==> src/rtl/maxnet_iter_ctrl_pkg.sv <==
// Shared types and constants for the Maxnet iteration controller.
// Holds the FSM state encoding and the activation/result widths.
package maxnet_iter_ctrl_pkg;

    typedef enum logic [1:0] {
        IDLE   = 2'd0,
        WAIT   = 2'd1,
        UPDATE = 2'd2,
        DONE   = 2'd3
    } state_t;

    localparam int ACT_W   = 5;
    localparam int RES_W   = 12;
    localparam int ACT_MAX = 15;

endpackage

==> src/rtl/maxnet_iter_ctrl_relu_sat.sv <==
// Combinational ReLU, arithmetic down-scale and clamp of one PU result
// into a non-negative activation for the next Maxnet iteration.
module relu_sat
    import maxnet_iter_ctrl_pkg::*;
#(
    parameter int SHIFT = 3
) (
    input  logic signed [RES_W-1:0] result,
    output logic        [ACT_W-1:0] act
);

    logic signed [RES_W-1:0] scaled;

    always_comb begin
        scaled = result >>> SHIFT;
        act    = '0;
        if (result > 0) begin
            if (scaled > RES_W'(ACT_MAX)) begin
                act = ACT_W'(ACT_MAX);
            end else begin
                act = scaled[ACT_W-1:0];
            end
        end
    end

endmodule

==> src/rtl/maxnet_iter_ctrl.sv <==
// Maxnet iteration controller: feeds activations back to the PU array until
// one neuron survives. Optional iteration limit under `MAXNET_TIMEOUT_EN.
module maxnet_iter_ctrl
    import maxnet_iter_ctrl_pkg::*;
#(
    parameter int PU_LATENCY = 2,
    parameter int SHIFT      = 3,
    parameter int MAX_ITER   = 15,
    parameter int ITER_W     = 4
) (
    input  logic              clk,
    input  logic              rst,
    input  logic              start,
    input  logic [ACT_W-1:0]  init_x0,
    input  logic [ACT_W-1:0]  init_x1,
    input  logic [ACT_W-1:0]  init_x2,
    input  logic [ACT_W-1:0]  init_x3,
    input  logic [RES_W-1:0]  pu_result0,
    input  logic [RES_W-1:0]  pu_result1,
    input  logic [RES_W-1:0]  pu_result2,
    input  logic [RES_W-1:0]  pu_result3,
    output logic [ACT_W-1:0]  pu_in0,
    output logic [ACT_W-1:0]  pu_in1,
    output logic [ACT_W-1:0]  pu_in2,
    output logic [ACT_W-1:0]  pu_in3,
    output logic              busy,
    output logic              done,
    output logic [1:0]        winner,
    output logic              no_winner,
    output logic [ITER_W-1:0] iter_count
);

`ifdef MAXNET_TIMEOUT_EN
    localparam bit TIMEOUT_EN = 1'b1;
`else
    localparam bit TIMEOUT_EN = 1'b0;
`endif

    localparam int WAIT_W = (PU_LATENCY > 1) ? $clog2(PU_LATENCY) : 1;

    state_t             state_q, state_n;
    logic [WAIT_W-1:0]  wait_q, wait_n;
    logic [ITER_W-1:0]  iter_q, iter_n, iter_inc;
    logic [1:0]         winner_q, winner_n, win_idx;
    logic               nw_q, nw_n, timeout;
    logic [2:0]         nz;
    logic [ACT_W-1:0]   pu_in_q [4];
    logic [ACT_W-1:0]   pu_in_n [4];
    logic [ACT_W-1:0]   init_x  [4];
    logic [ACT_W-1:0]   act     [4];
    logic signed [RES_W-1:0] res [4];

    assign res[0] = pu_result0;
    assign res[1] = pu_result1;
    assign res[2] = pu_result2;
    assign res[3] = pu_result3;

    assign init_x[0] = init_x0;
    assign init_x[1] = init_x1;
    assign init_x[2] = init_x2;
    assign init_x[3] = init_x3;

    for (genvar g = 0; g < 4; g++) begin : g_relu
        relu_sat #(.SHIFT(SHIFT)) u_relu_sat (
            .result (res[g]),
            .act    (act[g])
        );
    end

    always_ff @(posedge clk) begin
        if (!rst) begin
            state_q  <= IDLE;
            wait_q   <= '0;
            iter_q   <= '0;
            winner_q <= '0;
            nw_q     <= 1'b0;
            pu_in_q  <= '{default: '0};
        end else begin
            state_q  <= state_n;
            wait_q   <= wait_n;
            iter_q   <= iter_n;
            winner_q <= winner_n;
            nw_q     <= nw_n;
            pu_in_q  <= pu_in_n;
        end
    end

    always_comb begin
        state_n  = state_q;
        wait_n   = wait_q;
        iter_n   = iter_q;
        winner_n = winner_q;
        nw_n     = nw_q;
        pu_in_n  = pu_in_q;

        // Survivor count and index come from the fresh activations, not pu_in_q.
        nz      = '0;
        win_idx = '0;
        for (int unsigned i = 0; i < 4; i++) begin
            if (act[i] != '0) begin
                nz      = nz + 3'd1;
                win_idx = 2'(i);
            end
        end

        iter_inc = (iter_q == '1) ? iter_q : iter_q + 1'b1;
        timeout  = TIMEOUT_EN && (iter_inc == ITER_W'(MAX_ITER));

        case (state_q)
            IDLE, DONE: begin
                if (start) begin
                    pu_in_n = init_x;
                    iter_n  = '0;
                    wait_n  = '0;
                    state_n = WAIT;
                end
            end
            WAIT: begin
                if (wait_q == WAIT_W'(PU_LATENCY - 1)) begin
                    state_n = UPDATE;
                end else begin
                    wait_n = wait_q + 1'b1;
                end
            end
            UPDATE: begin
                pu_in_n = act;
                iter_n  = iter_inc;
                if (nz == 3'd1) begin
                    state_n  = DONE;
                    winner_n = win_idx;
                    nw_n     = 1'b0;
                end else if (nz == 3'd0 || timeout) begin
                    state_n  = DONE;
                    winner_n = '0;
                    nw_n     = 1'b1;
                end else begin
                    wait_n  = '0;
                    state_n = WAIT;
                end
            end
            default: state_n = IDLE;
        endcase
    end

    assign busy       = (state_q == WAIT) || (state_q == UPDATE);
    assign done       = (state_q == DONE);
    assign winner     = winner_q;
    assign no_winner  = nw_q;
    assign iter_count = iter_q;
    assign pu_in0     = pu_in_q[0];
    assign pu_in1     = pu_in_q[1];
    assign pu_in2     = pu_in_q[2];
    assign pu_in3     = pu_in_q[3];

endmodule

==> config.mk <==
export PLATFORM = ihp-sg13g2
export DESIGN_NAME = maxnet_iter_ctrl
export DESIGN_NICKNAME = d
export VERILOG_FILES = /design/src/rtl/maxnet_iter_ctrl_pkg.sv /design/src/rtl/maxnet_iter_ctrl_relu_sat.sv /design/src/rtl/maxnet_iter_ctrl.sv
export SDC_FILE = /design/constraint.sdc
export NUM_CORES = 1
export LEC_CHECK = 0
export BUFFER_PORTS_ARGS = -buffer_cell sg13g2_buf_4
export CAP_MARGIN = 5
export CORE_MARGIN = 24
export CORE_UTILIZATION = 43
export DETAILED_ROUTE_END_ITERATION = 12
export HOLD_SLACK_MARGIN = 0.06
export PLACE_DENSITY = 0.77
export SYNTH_ARGS = -nofsm -noshare
export SYNTH_HDL_FRONTEND = slang
export SYNTH_SLANG_ARGS = --single-unit
==> constraint.sdc <==
create_clock -name clk -period 1.2 [get_ports clk]
set_clock_uncertainty 0.2 [all_clocks]
set_input_delay 0.12 -clock clk [delete_from_list [all_inputs] [get_ports clk]]
set_output_delay 0.12 -clock clk [all_outputs]
set_load 0.01 [all_outputs]
==> results.txt, run 1 <==
layout overhead on the synthesized area: 72.2%
well tap count: 0
Worst path most repeated cell: buf_4
CP Capture Type: output port
Crit Path Max Fanout: 6
first-pass GRT wire length: 15.0 mm
VDD IR max: 3.82 mV
Top Family by Delay on Critical Path: buffers and inverters
Syn Inst Count: 231
final hold vios: 0
Final Wtd Congestion: 0.469
worst skew pair latency: 0.21 ns
CTS tree: done
critical path cell sequence: nand2b_1 > buf_4 > buf_8 > nand2_1 > buf_4
CP Data Arrival Time: 0.86 ns
worst hold path type: in2reg
Yosys cell types: 26
Yosys reg bits: 30
final non-filler cell total: 418
Core Box Area: 7300 um^2
CP max stage cell: dfrbpq_2
number of max-fanout violations in the final report: 0
First DRT Iteration DRCs: 105
most frequent cells in the layout: 102 x buf_4, 35 x o21ai_1, 31 x buf_1, 30 x tiehi, 29 x dfrbpq_1
total congestion overflow: 0
Inst Count DP: 382
Root Driver: buf_4
number of global-route vias before repair: 2254
WP data required: 0.88 ns
status: finished, final reports clean
Clock Tree Buf Depth: 2
Crit path buffers/inverters: 3
slowest stage delay, CP: 0.21 ns
DIE HEIGHT: 136 um
fraction of layout cells with a size suffix above 1: 0.292
static leakage: 151 nW
Initial Util: 0.456
Max Clock Freq: 0.849 GHz
# H-tree levels: 3
grt Metal4 use: 0
clock sinks: 30
Synth Area per Inst: 14.4 um^2
max-cap viol count: 0
Pre-antenna DRT Iters: 4
routed len/inst: 23.4 um
Metal2 Use GR: 0.218
busiest grt layer: Metal2
RSZ-0062 raised after global routing: yes
initial antenna violation count: 0
Final HPWL DP: 7.83 mm
Metal3 usage: 0.0932
largest net degree at the start of global routing: 9
die area: 18500 um^2
Least-Margin Pin Slew: 0.239 ns
I/O Buffers: 87
Ys Warns: 1
most common cell after layout, fill and taps aside: buf_4
Die Width: 136 um
Power Density: 444 nW/um^2
period utilisation layout: 0.981
Final nets: 489
Mapped Area: 3330 um^2
Vias: 2167
max-slew violations: 0
Row Count: 22
aggregate global-route resource usage: 0.0741
I/O Pins: 100
Crit Path Category: reg2out
fillcell total: 318
post-synthesis sequential area ratio: 0.441
clk slew on worst S/H paths: 0.04 ns
DR vias/cell: 5.18
DRC: 0
setup_tns: 0 ns
ANT nets after route: 0
diodes inserted: 0
startpoint types: register
wirelength, routed: 9.79 mm
worst relative slew slack: 0.905
CTS Buf Count: 9
post-route minimum period: 1.18 ns
final setup fails: 0
[area by class of cell]
type	instances	area, um^2	share of cell area
inverter	15	81.6	0.0142
clock inverter	2	10.9	0.00190
timing repair buffer	159	2120	0.371
sequential	30	1470	0.257
multi-input combinational	173	1690	0.296
clock buffer	9	131	0.0228
tie	30	218	0.0380
[cells in the mapped netlist]
master / n / area (um^2)
nor2b_1: 5 / 45.4
tiehi: 1 / 7.26
nand2_1: 14 / 102
nor2_1: 26 / 189
and2_1: 2 / 18.1
mux2_1: 8 / 145
and4_1: 1 / 14.5
and3_1: 1 / 12.7
nor3_1: 2 / 18.1
nand3_1: 4 / 36.3
dfrbpq_1: 30 / 1470
or4_1: 2 / 29.0
or3_2: 1 / 14.5
a22oi_1: 8 / 86.8
nand2b_1: 20 / 181
buf_2: 1 / 9.07
o21ai_1: 35 / 318
a21o_1: 3 / 38.1
xnor2_1: 1 / 14.5
a21oi_1: 27 / 245
nor4_2: 2 / 43.5
a221oi_1: 1 / 14.5
buf_1: 11 / 79.8
nor4_1: 8 / 87.1
inv_1: 15 / 81.6
a21oi_2: 2 / 29.0
[path summary, 6_finish.rpt]
kind | endpoint | slack (ns) | depth (start not counted) | startpoint
worst max-delay path | busy | 0.02 | 5 | state_q[0]$_SDFFE_PN0P_
worst min-delay path | pu_in0[1]$_SDFFE_PN0P_ | 0.07 | 5 | pu_result0[11]
worst max register to register | pu_in2[0]$_SDFFE_PN0P_ | 0.05 | 7 | state_q[0]$_SDFFE_PN0P_
worst min register to register | winner[0]$_SDFFE_PN0P_ | 0.09 | 2 | winner[0]$_SDFFE_PN0P_
[power breakdown]
group	internal, mW	total [mW]	switching, mW
combinational	0.324	0.548	0.224
clock	0.279	0.531	0.252
sequential	1.44	1.47	0.0273
[what timing repair did]
| action | in CTS | in global routing |
|---|---|---|
| hold endpoints to repair | 25 | 1 |
| pin swaps | 0 | 2 |
| setup buffers | 1 | 0 |
| hold buffers | 23 | 1 |
| gates resized for setup | 1 | 9 |
| endpoints found under the setup margin | 2 | 16 |
[flip-flops by register name, summed over array words and instances (netlist names)]
register    count
pu_in0          5
pu_in1          5
pu_in2          5
pu_in3          5
iter_count      4
state_q         2
winner          2
no_winner       1
wait_q          1
[worst min-delay path, cell delays in order]
cell	delay, ns
buf_4	0.08
a21oi_1	0.03
mux2_1	0.11
o21ai_1	0.08
nor2_1	0.03
[through the flow]
stage / hold WS (ns) / utilization / instance area (um^2) / setup slack (ns) / power (mW)
2_1_floorplan: 0.0187 / - / 3550 / 0.00156 / 1.67
4_1_cts: 0.0613 / 0.777 / 5680 / 0.000761 / 2.54
5_1_grt: 0.0747 / 0.785 / 5730 / -0.0275 / 2.66
6_report: 0.0658 / 0.785 / 5730 / 0.0228 / 2.55
3_5_place_dp: 0.0876 / 0.704 / 5140 / -0.113 / 1.96
3_3_place_gp: 0.0812 / 0.704 / 5140 / -0.104 / 1.95
[per-layer routing]
metal   vias to the layer above  wire, um
Metal5                        -        30
Metal4                        5       110
Metal3                       30      3300
Metal2                      957      6350
Metal1                     1175         -
[logic make-up (layout without fill, tap and decap cells)]
group                  Yosys count  after routing  synth area share
AO/OA/AOI/OAI                   76             76             0.220
XOR/XNOR                         1              1           0.00436
buffers and inverters           27            185            0.0512
flip-flops                      30             30             0.441
multiplexers                     8              8            0.0436
other                            1             30           0.00218
AND/OR/NAND/NOR                 88             88             0.238
(Power assumes the default switching activity.)
==> run 2, diff against run 1 <==
--- a/config.mk
+++ b/config.mk
@@ -5,13 +5,14 @@
 export SDC_FILE = /design/constraint.sdc
 export NUM_CORES = 1
 export LEC_CHECK = 0
+export ABC_AREA = 1
 export BUFFER_PORTS_ARGS = -buffer_cell sg13g2_buf_4
 export CAP_MARGIN = 5
 export CORE_MARGIN = 24
-export CORE_UTILIZATION = 43
+export CORE_UTILIZATION = 45
 export DETAILED_ROUTE_END_ITERATION = 12
 export HOLD_SLACK_MARGIN = 0.06
-export PLACE_DENSITY = 0.77
+export PLACE_DENSITY = 0.79
 export SYNTH_ARGS = -nofsm -noshare
 export SYNTH_HDL_FRONTEND = slang
 export SYNTH_SLANG_ARGS = --single-unit
==> run 2 against run 1 <==
The run now ends with negative setup slack unresolved; count of clock-buffer cells in the layout stayed put; sequential power is 3% higher; via count rose by 27%; register-to-register slack lost 0.17 ns; wire length increased by 28%; critical path type is now in2reg; combinational power grew 73%; final cell count grew 27%; sequential share of layout area shrank 4.3 points; worst setup slack got worse by 0.20 ns.
==> results.txt, run 2 <==
Crit Path Max Fanout: 5
startpoint types: input port
RSZ-0062 raised after global routing: yes
fraction of layout cells with a size suffix above 1: 0.379
Initial Util: 0.467
CTS tree: done
Yosys reg bits: 30
post-synthesis sequential area ratio: 0.403
worst relative slew slack: 0.936
worst hold path depth: 2
routed len/inst: 23.6 um
Final Wtd Congestion: 0.582
First DRT Iteration DRCs: 233
WP depth: 14
post-route setup slack: -0.178 ns
max-cap viol count: 0
Metal4 wire len: 927 um
Ys Warns: 1
main combinational cell family by area after synthesis: simple AND/OR/NAND/NOR gates
CP max stage cell: nor2_1
ANT nets after route: 0
max-slew violations: 0
Power Density: 434 nW/um^2
Clock Tree Buf Depth: 2
commonest cells in the netlist: 45 x nand2_1, 37 x a21oi_1, 37 x inv_1
busiest grt layer: Metal2
Vias: 2756
worst hold endpoint: pu_in3[3]$_SDFFE_PN0P_
Crit Path Category: in2reg
I/O Pins: 100
Core Box Area: 7800 um^2
dominant cell type by area after synthesis: dfrbpq_1
worst skew pair latency: 0.22 ns
DRC: 0
Least-Margin Pin Slew: 0.160 ns
CP Capture Type: register
slowest stage delay, CP: 0.12 ns
static leakage: 133 nW
R2R setup slack: -0.12 ns
Final HPWL DP: 9.08 mm
Syn Inst Count: 290
aggregate global-route resource usage: 0.0844
wirelength, routed: 12.5 mm
Fin Hold WS: 0.108 ns
layout overhead on the synthesized area: 88.9%
Final nets: 601
Reg-to-Reg Start: state_q[1]$_SDFFE_PN0P_
WP data required: 1.11 ns
Crit path buffers/inverters: 3
XOR/XNOR Fraction of Synth Area: 0
post-synthesis simple-gate area fraction: 0.314
Synth Area per Inst: 12.6 um^2
clock sinks: 30
Yosys cell types: 25
diodes inserted: 0
post-route minimum period: 1.38 ns
Mapped Area: 3650 um^2
Synth Flop Type: dfrbpq_1
post-synthesis mux area share: 0
number of max-fanout violations in the final report: 0
period utilisation layout: 1.15
area share of the largest cell type after synthesis: 0.403
# H-tree levels: 3
total congestion overflow: 0
Metal2 WL: 6.63 mm
number of global-route vias before repair: 2677
initial antenna violation count: 0
well tap count: 0
Reg-to-Reg End: pu_in2[1]$_SDFFE_PN0P_
worst hold path type: reg2reg
clk slew on worst S/H paths: 0.04 ns
Reg2Reg Depth: 12
Compound-Gate Fraction of Synth Area: 0.192
hold_sp: pu_in3[3]$_SDFFE_PN0P_
fillcell total: 267
status: complete, but fails checks
most common cell after layout, fill and taps aside: buf_4
critical path cell sequence: buf_4 > nor2_1 > nand3_1 > nand2_1 > a22oi_1 > nor2_1 > nand2_2 > inv_1 > nand2_2 > nand2_2 > nand2_2 > buf_2 > nor3_2 > nor3_1
DR vias/cell: 5.20
I/O Buffers: 99
failing checks: negative setup slack
WL Metal3: 4.95 mm
largest net degree at the start of global routing: 9
Die Width: 138 um
Synth area leaders: dfrbpq_1 40%, a21oi_1 9.2%, nand2_1 9.0%, o21ai_1 8.2%, nor2_1 6.6%
final hold vios: 0
VDD IR max: 5.15 mV
Post-DP Area: 5870 um^2
DIE HEIGHT: 138 um
total power: 2.99 mW
Pre-antenna DRT Iters: 4
final setup fails: 25
grt Metal4 use: 0.00216
Metal2 Use GR: 0.222
CP Data Arrival Time: 1.29 ns
most frequent cells in the layout: 105 x buf_4, 63 x buf_1, 38 x inv_1, 37 x nand2_1, 33 x o21ai_1
first-pass GRT wire length: 18.1 mm
count leader, synth: nand2_1
CTS Buf Count: 9
fin area: 6890 um^2
Root Driver: buf_4
die area: 19100 um^2
Metal3 usage: 0.125
Max Clock Freq: 0.726 GHz
Worst path most repeated cell: nand2_2
Top Family by Delay on Critical Path: simple AND/OR/NAND/NOR gates
Row Count: 23
-- run 2: worst reg2reg max path, stage delays in order, from the launching register on --
cell	delay (ns)
dfrbpq_2	0.20
inv_4	0.03
nor2_2	0.08
inv_4	0.04
nand2_2	0.05
nor2_2	0.05
nor2_2	0.08
buf_8	0.11
buf_16	0.08
o21ai_1	0.07
a21oi_1	0.11
a21oi_2	0.05
nor2_1	0.05
-- run 2: timing repair --
action                                  in CTS  in global routing
setup buffers                                6                  8
resized for setup                           22                 26
pin swaps                                    5                 16
hold buffers                                25                  1
endpoints found under the setup margin      26                 31
endpoints found under the hold margin       24                  1
-- run 2: power by group --
group	internal (mW)	switching, mW
Combinational	0.558	0.392
Sequential	1.47	0.0385
Clock	0.279	0.257
-- run 2: layout make-up --
type | count | area [um^2] | area share
timing repair buffer | 209 | 2830 | 0.410
tie | 30 | 218 | 0.0316
inverter | 41 | 250 | 0.0364
sequential | 30 | 1470 | 0.214
clock inverter | 2 | 10.9 | 0.00158
multi-input combinational | 209 | 1980 | 0.287
clock buffer | 9 | 131 | 0.0190
-- run 2: routing by layer --
layer | share of wire | up-vias
Metal5 | 0 | -
Metal3 | 0.40 | 126
Metal4 | 0.074 | 0
Metal2 | 0.53 | 1219
Metal1 | - | 1411
-- run 2: cells by family after synthesis --
kind of cell,count (synthesis)
simple gates,133
buf+inv,50
flops,30
compound gates,76
other cells,1
-- run 2: worst max path at each step --
stage                            start                       to
2_1_floorplan  state_q[1]$_SDFFE_PN0P_   pu_in0[3]$_SDFFE_PN0P_
3_3_place_gp             pu_result1[7]   winner[1]$_SDFFE_PN0P_
3_5_place_dp             pu_result1[7]  state_q[1]$_SDFFE_PN0P_
4_1_cts        state_q[1]$_SDFFE_PN0P_   pu_in2[1]$_SDFFE_PN0P_
5_1_grt                  pu_result0[1]   winner[1]$_SDFFE_PN0P_
6_report                 pu_result0[2]   winner[1]$_SDFFE_PN0P_
-- run 2: through the flow --
| step | TNS (ns) | cells | worst slack, ns | util |
|---|---|---|---|---|
| floorplan | -0.866 | 319 | -0.0673 | - |
| global placement | -1.75 | 482 | -0.211 | 0.752 |
| detailed placement | -2.00 | 482 | -0.255 | 0.752 |
| CTS | -0.119 | 523 | -0.0270 | 0.848 |
| global route | -3.26 | 530 | -0.250 | 0.883 |
| finish | -1.59 | 530 | -0.178 | 0.883 |
==> run 3, diff against run 2 <==
--- a/config.mk
+++ b/config.mk
@@ -5,14 +5,14 @@
 export SDC_FILE = /design/constraint.sdc
 export NUM_CORES = 1
 export LEC_CHECK = 0
-export ABC_AREA = 1
 export BUFFER_PORTS_ARGS = -buffer_cell sg13g2_buf_4
 export CAP_MARGIN = 5
 export CORE_MARGIN = 24
-export CORE_UTILIZATION = 45
+export CORE_UTILIZATION = 43
 export DETAILED_ROUTE_END_ITERATION = 12
+export GPL_TIMING_DRIVEN = 0
 export HOLD_SLACK_MARGIN = 0.06
-export PLACE_DENSITY = 0.79
+export PLACE_DENSITY = 0.77
 export SYNTH_ARGS = -nofsm -noshare
 export SYNTH_HDL_FRONTEND = slang
 export SYNTH_SLANG_ARGS = --single-unit
==> run 3 against run 2 <==
The run now ends clean; combinational power is 34% lower; clock power is 2% lower; design area is 13% lower; largest power group unchanged; fmax is 16% higher; worst setup slack better by 0.19 ns; wire length is 12% lower; via count is 15% lower.
==> results.txt, run 3 (synthesized netlist as in run 1, its figures left out) <==
status: finished, final reports clean
DIE HEIGHT: 136 um
clk slew on worst S/H paths: 0.04 ns
most common cell after layout, fill and taps aside: buf_4
Max Clock Freq: 0.840 GHz
Vias: 2338
Root Driver: buf_4
max-cap viol count: 0
Die Width: 136 um
RSZ-0062 raised after global routing: yes
well tap count: 0
diodes inserted: 0
wirelength, routed: 11.1 mm
hold_sp: pu_result1[11]
fraction of layout cells with a size suffix above 1: 0.311
Final HPWL DP: 8.15 mm
busiest grt layer: Metal2
DR vias/cell: 5.55
Crit Path Category: reg2reg
ANT nets after route: 0
fillcell total: 279
CTS tree: done
Core Box Area: 7300 um^2
largest net degree at the start of global routing: 9
CP Capture Type: register
max-slew violations: 0
sw frac: 0.200
WP data required: 1.10 ns
Power Density: 436 nW/um^2
final hold vios: 0
Reg-to-Reg End: pu_in1[1]$_SDFFE_PN0P_
Crit Path Max Fanout: 7
Clock Tree Buf Depth: 2
Metal2 Use GR: 0.233
routed len/inst: 26.3 um
R2R setup slack: 0.01 ns
Initial Util: 0.456
CTS Buf Count: 9
worst hold path type: in2reg
first-pass GRT wire length: 15.8 mm
static leakage: 146 nW
post-route minimum period: 1.19 ns
period utilisation layout: 0.992
startpoint types: register
setup_tns: 0 ns
initial antenna violation count: 0
# H-tree levels: 3
CP Data Arrival Time: 1.09 ns
number of max-fanout violations in the final report: 0
cell-internal power: 2.10 mW
layout overhead on the synthesized area: 80.7%
Final nets: 492
worst hold path depth: 4
worst skew pair latency: 0.22 ns
die area: 18500 um^2
number of global-route vias before repair: 2265
Clock power frac: 0.200
DRC: 0
aggregate global-route resource usage: 0.0802
grt Metal4 use: 0.000253
Reg2Reg Depth: 7
Finished Core Util: 0.824
I/O Buffers: 87
Final Wtd Congestion: 0.469
Flop pwr share: 0.561
Switch Pwr: 0.524 mW
Reg-to-Reg Start: state_q[0]$_SDFFE_PN0P_
worst relative slew slack: 0.905
Comb pwr share: 0.239
First DRT Iteration DRCs: 159
fin area: 6020 um^2
Row Count: 22
clock sinks: 30
final setup fails: 0
most frequent cells in the layout: 95 x buf_4, 35 x o21ai_1, 30 x dlygate4sd3_1, 30 x tiehi, 28 x dfrbpq_1
total congestion overflow: 0
Pre-antenna DRT Iters: 4
I/O Pins: 100
worst hold endpoint: wait_q$_SDFFE_PN0P_
Metal3 usage: 0.104
VDD IR max: 3.40 mV
total power: 2.62 mW
Post-DP Area: 4880 um^2
Least-Margin Pin Slew: 0.238 ns
-- run 3: worst max path at each step --
stage | from | endpoint | slack [ns] | cells past startpoint
after floorplan | pu_result0[7] | state_q[1]$_SDFFE_PN0P_ | 0.002 | 5
after global placement | state_q[0]$_SDFFE_PN0P_ | pu_in0[1]$_SDFFE_PN0P_ | -0.28 | 5
after detailed placement | state_q[0]$_SDFFE_PN0P_ | pu_in0[2]$_SDFFE_PN0P_ | -0.41 | 7
after CTS | state_q[0]$_SDFFE_PN0P_ | pu_in0[4]$_SDFFE_PN0P_ | 0.004 | 7
after global routing | state_q[0]$_SDFFE_PN0P_ | winner[0]$_SDFFE_PN0P_ | -0.04 | 6
final | state_q[0]$_SDFFE_PN0P_ | pu_in1[1]$_SDFFE_PN0P_ | 0.01 | 7
-- run 3: critical path, stage by stage, from the launching register on --
cell,delay (ns)
dfrbpq_2,0.22
nand2b_2,0.13
buf_2,0.09
buf_8,0.08
buf_8,0.07
o21ai_1,0.11
o21ai_1,0.10
nor2_1,0.05
-- run 3: stage by stage --
stage | hold WS, ns | worst slack (ns) | instances
floorplan | 0.0187 | 0.00156 | 260
global placement | 0.0817 | -0.275 | 347
detailed placement | 0.0802 | -0.411 | 357
CTS | 0.0493 | 0.00389 | 405
global route | 0.0704 | -0.0366 | 421
finish | 0.0585 | 0.00984 | 421
-- run 3: routing by layer --
layer	routed length, um	vias to the layer above
Metal5	6	-
Metal4	639	2
Metal3	3870	97
Metal2	6530	1052
Metal1	-	1187
-- run 3: area by class of cell --
class / count / area [um^2] / share of cell area
tie cells: 30 / 218 / 0.0362
repair buffers: 153 / 2240 / 0.372
clock inverters: 2 / 10.9 / 0.00181
multi-input cells: 173 / 1730 / 0.288
inverters: 15 / 81.6 / 0.0136
plain buffers: 9 / 132 / 0.0220
flip-flops and latches: 30 / 1470 / 0.245
clock buffers: 9 / 131 / 0.0217
-- run 3: timing repair --
item | 4_1_cts | 5_1_grt
hold buffers | 29 | 1
gates cloned | 0 | 0
pin swaps | 2 | 9
hold endpoints to repair | 28 | 1
setup buffers | 10 | 16
resized for setup | 32 | 20
setup endpoints to repair | 29 | 30
-- run 3: power groups by stage --
stage | clock (mW) | sequential [mW] | combinational [mW]
2_1_floorplan | 0 | 1.49 | 0.186
3_3_place_gp | 0 | 1.48 | 0.435
3_5_place_dp | 0 | 1.48 | 0.455
4_1_cts | 0.533 | 1.47 | 0.563
5_1_grt | 0.578 | 1.48 | 0.677
6_report | 0.524 | 1.47 | 0.627
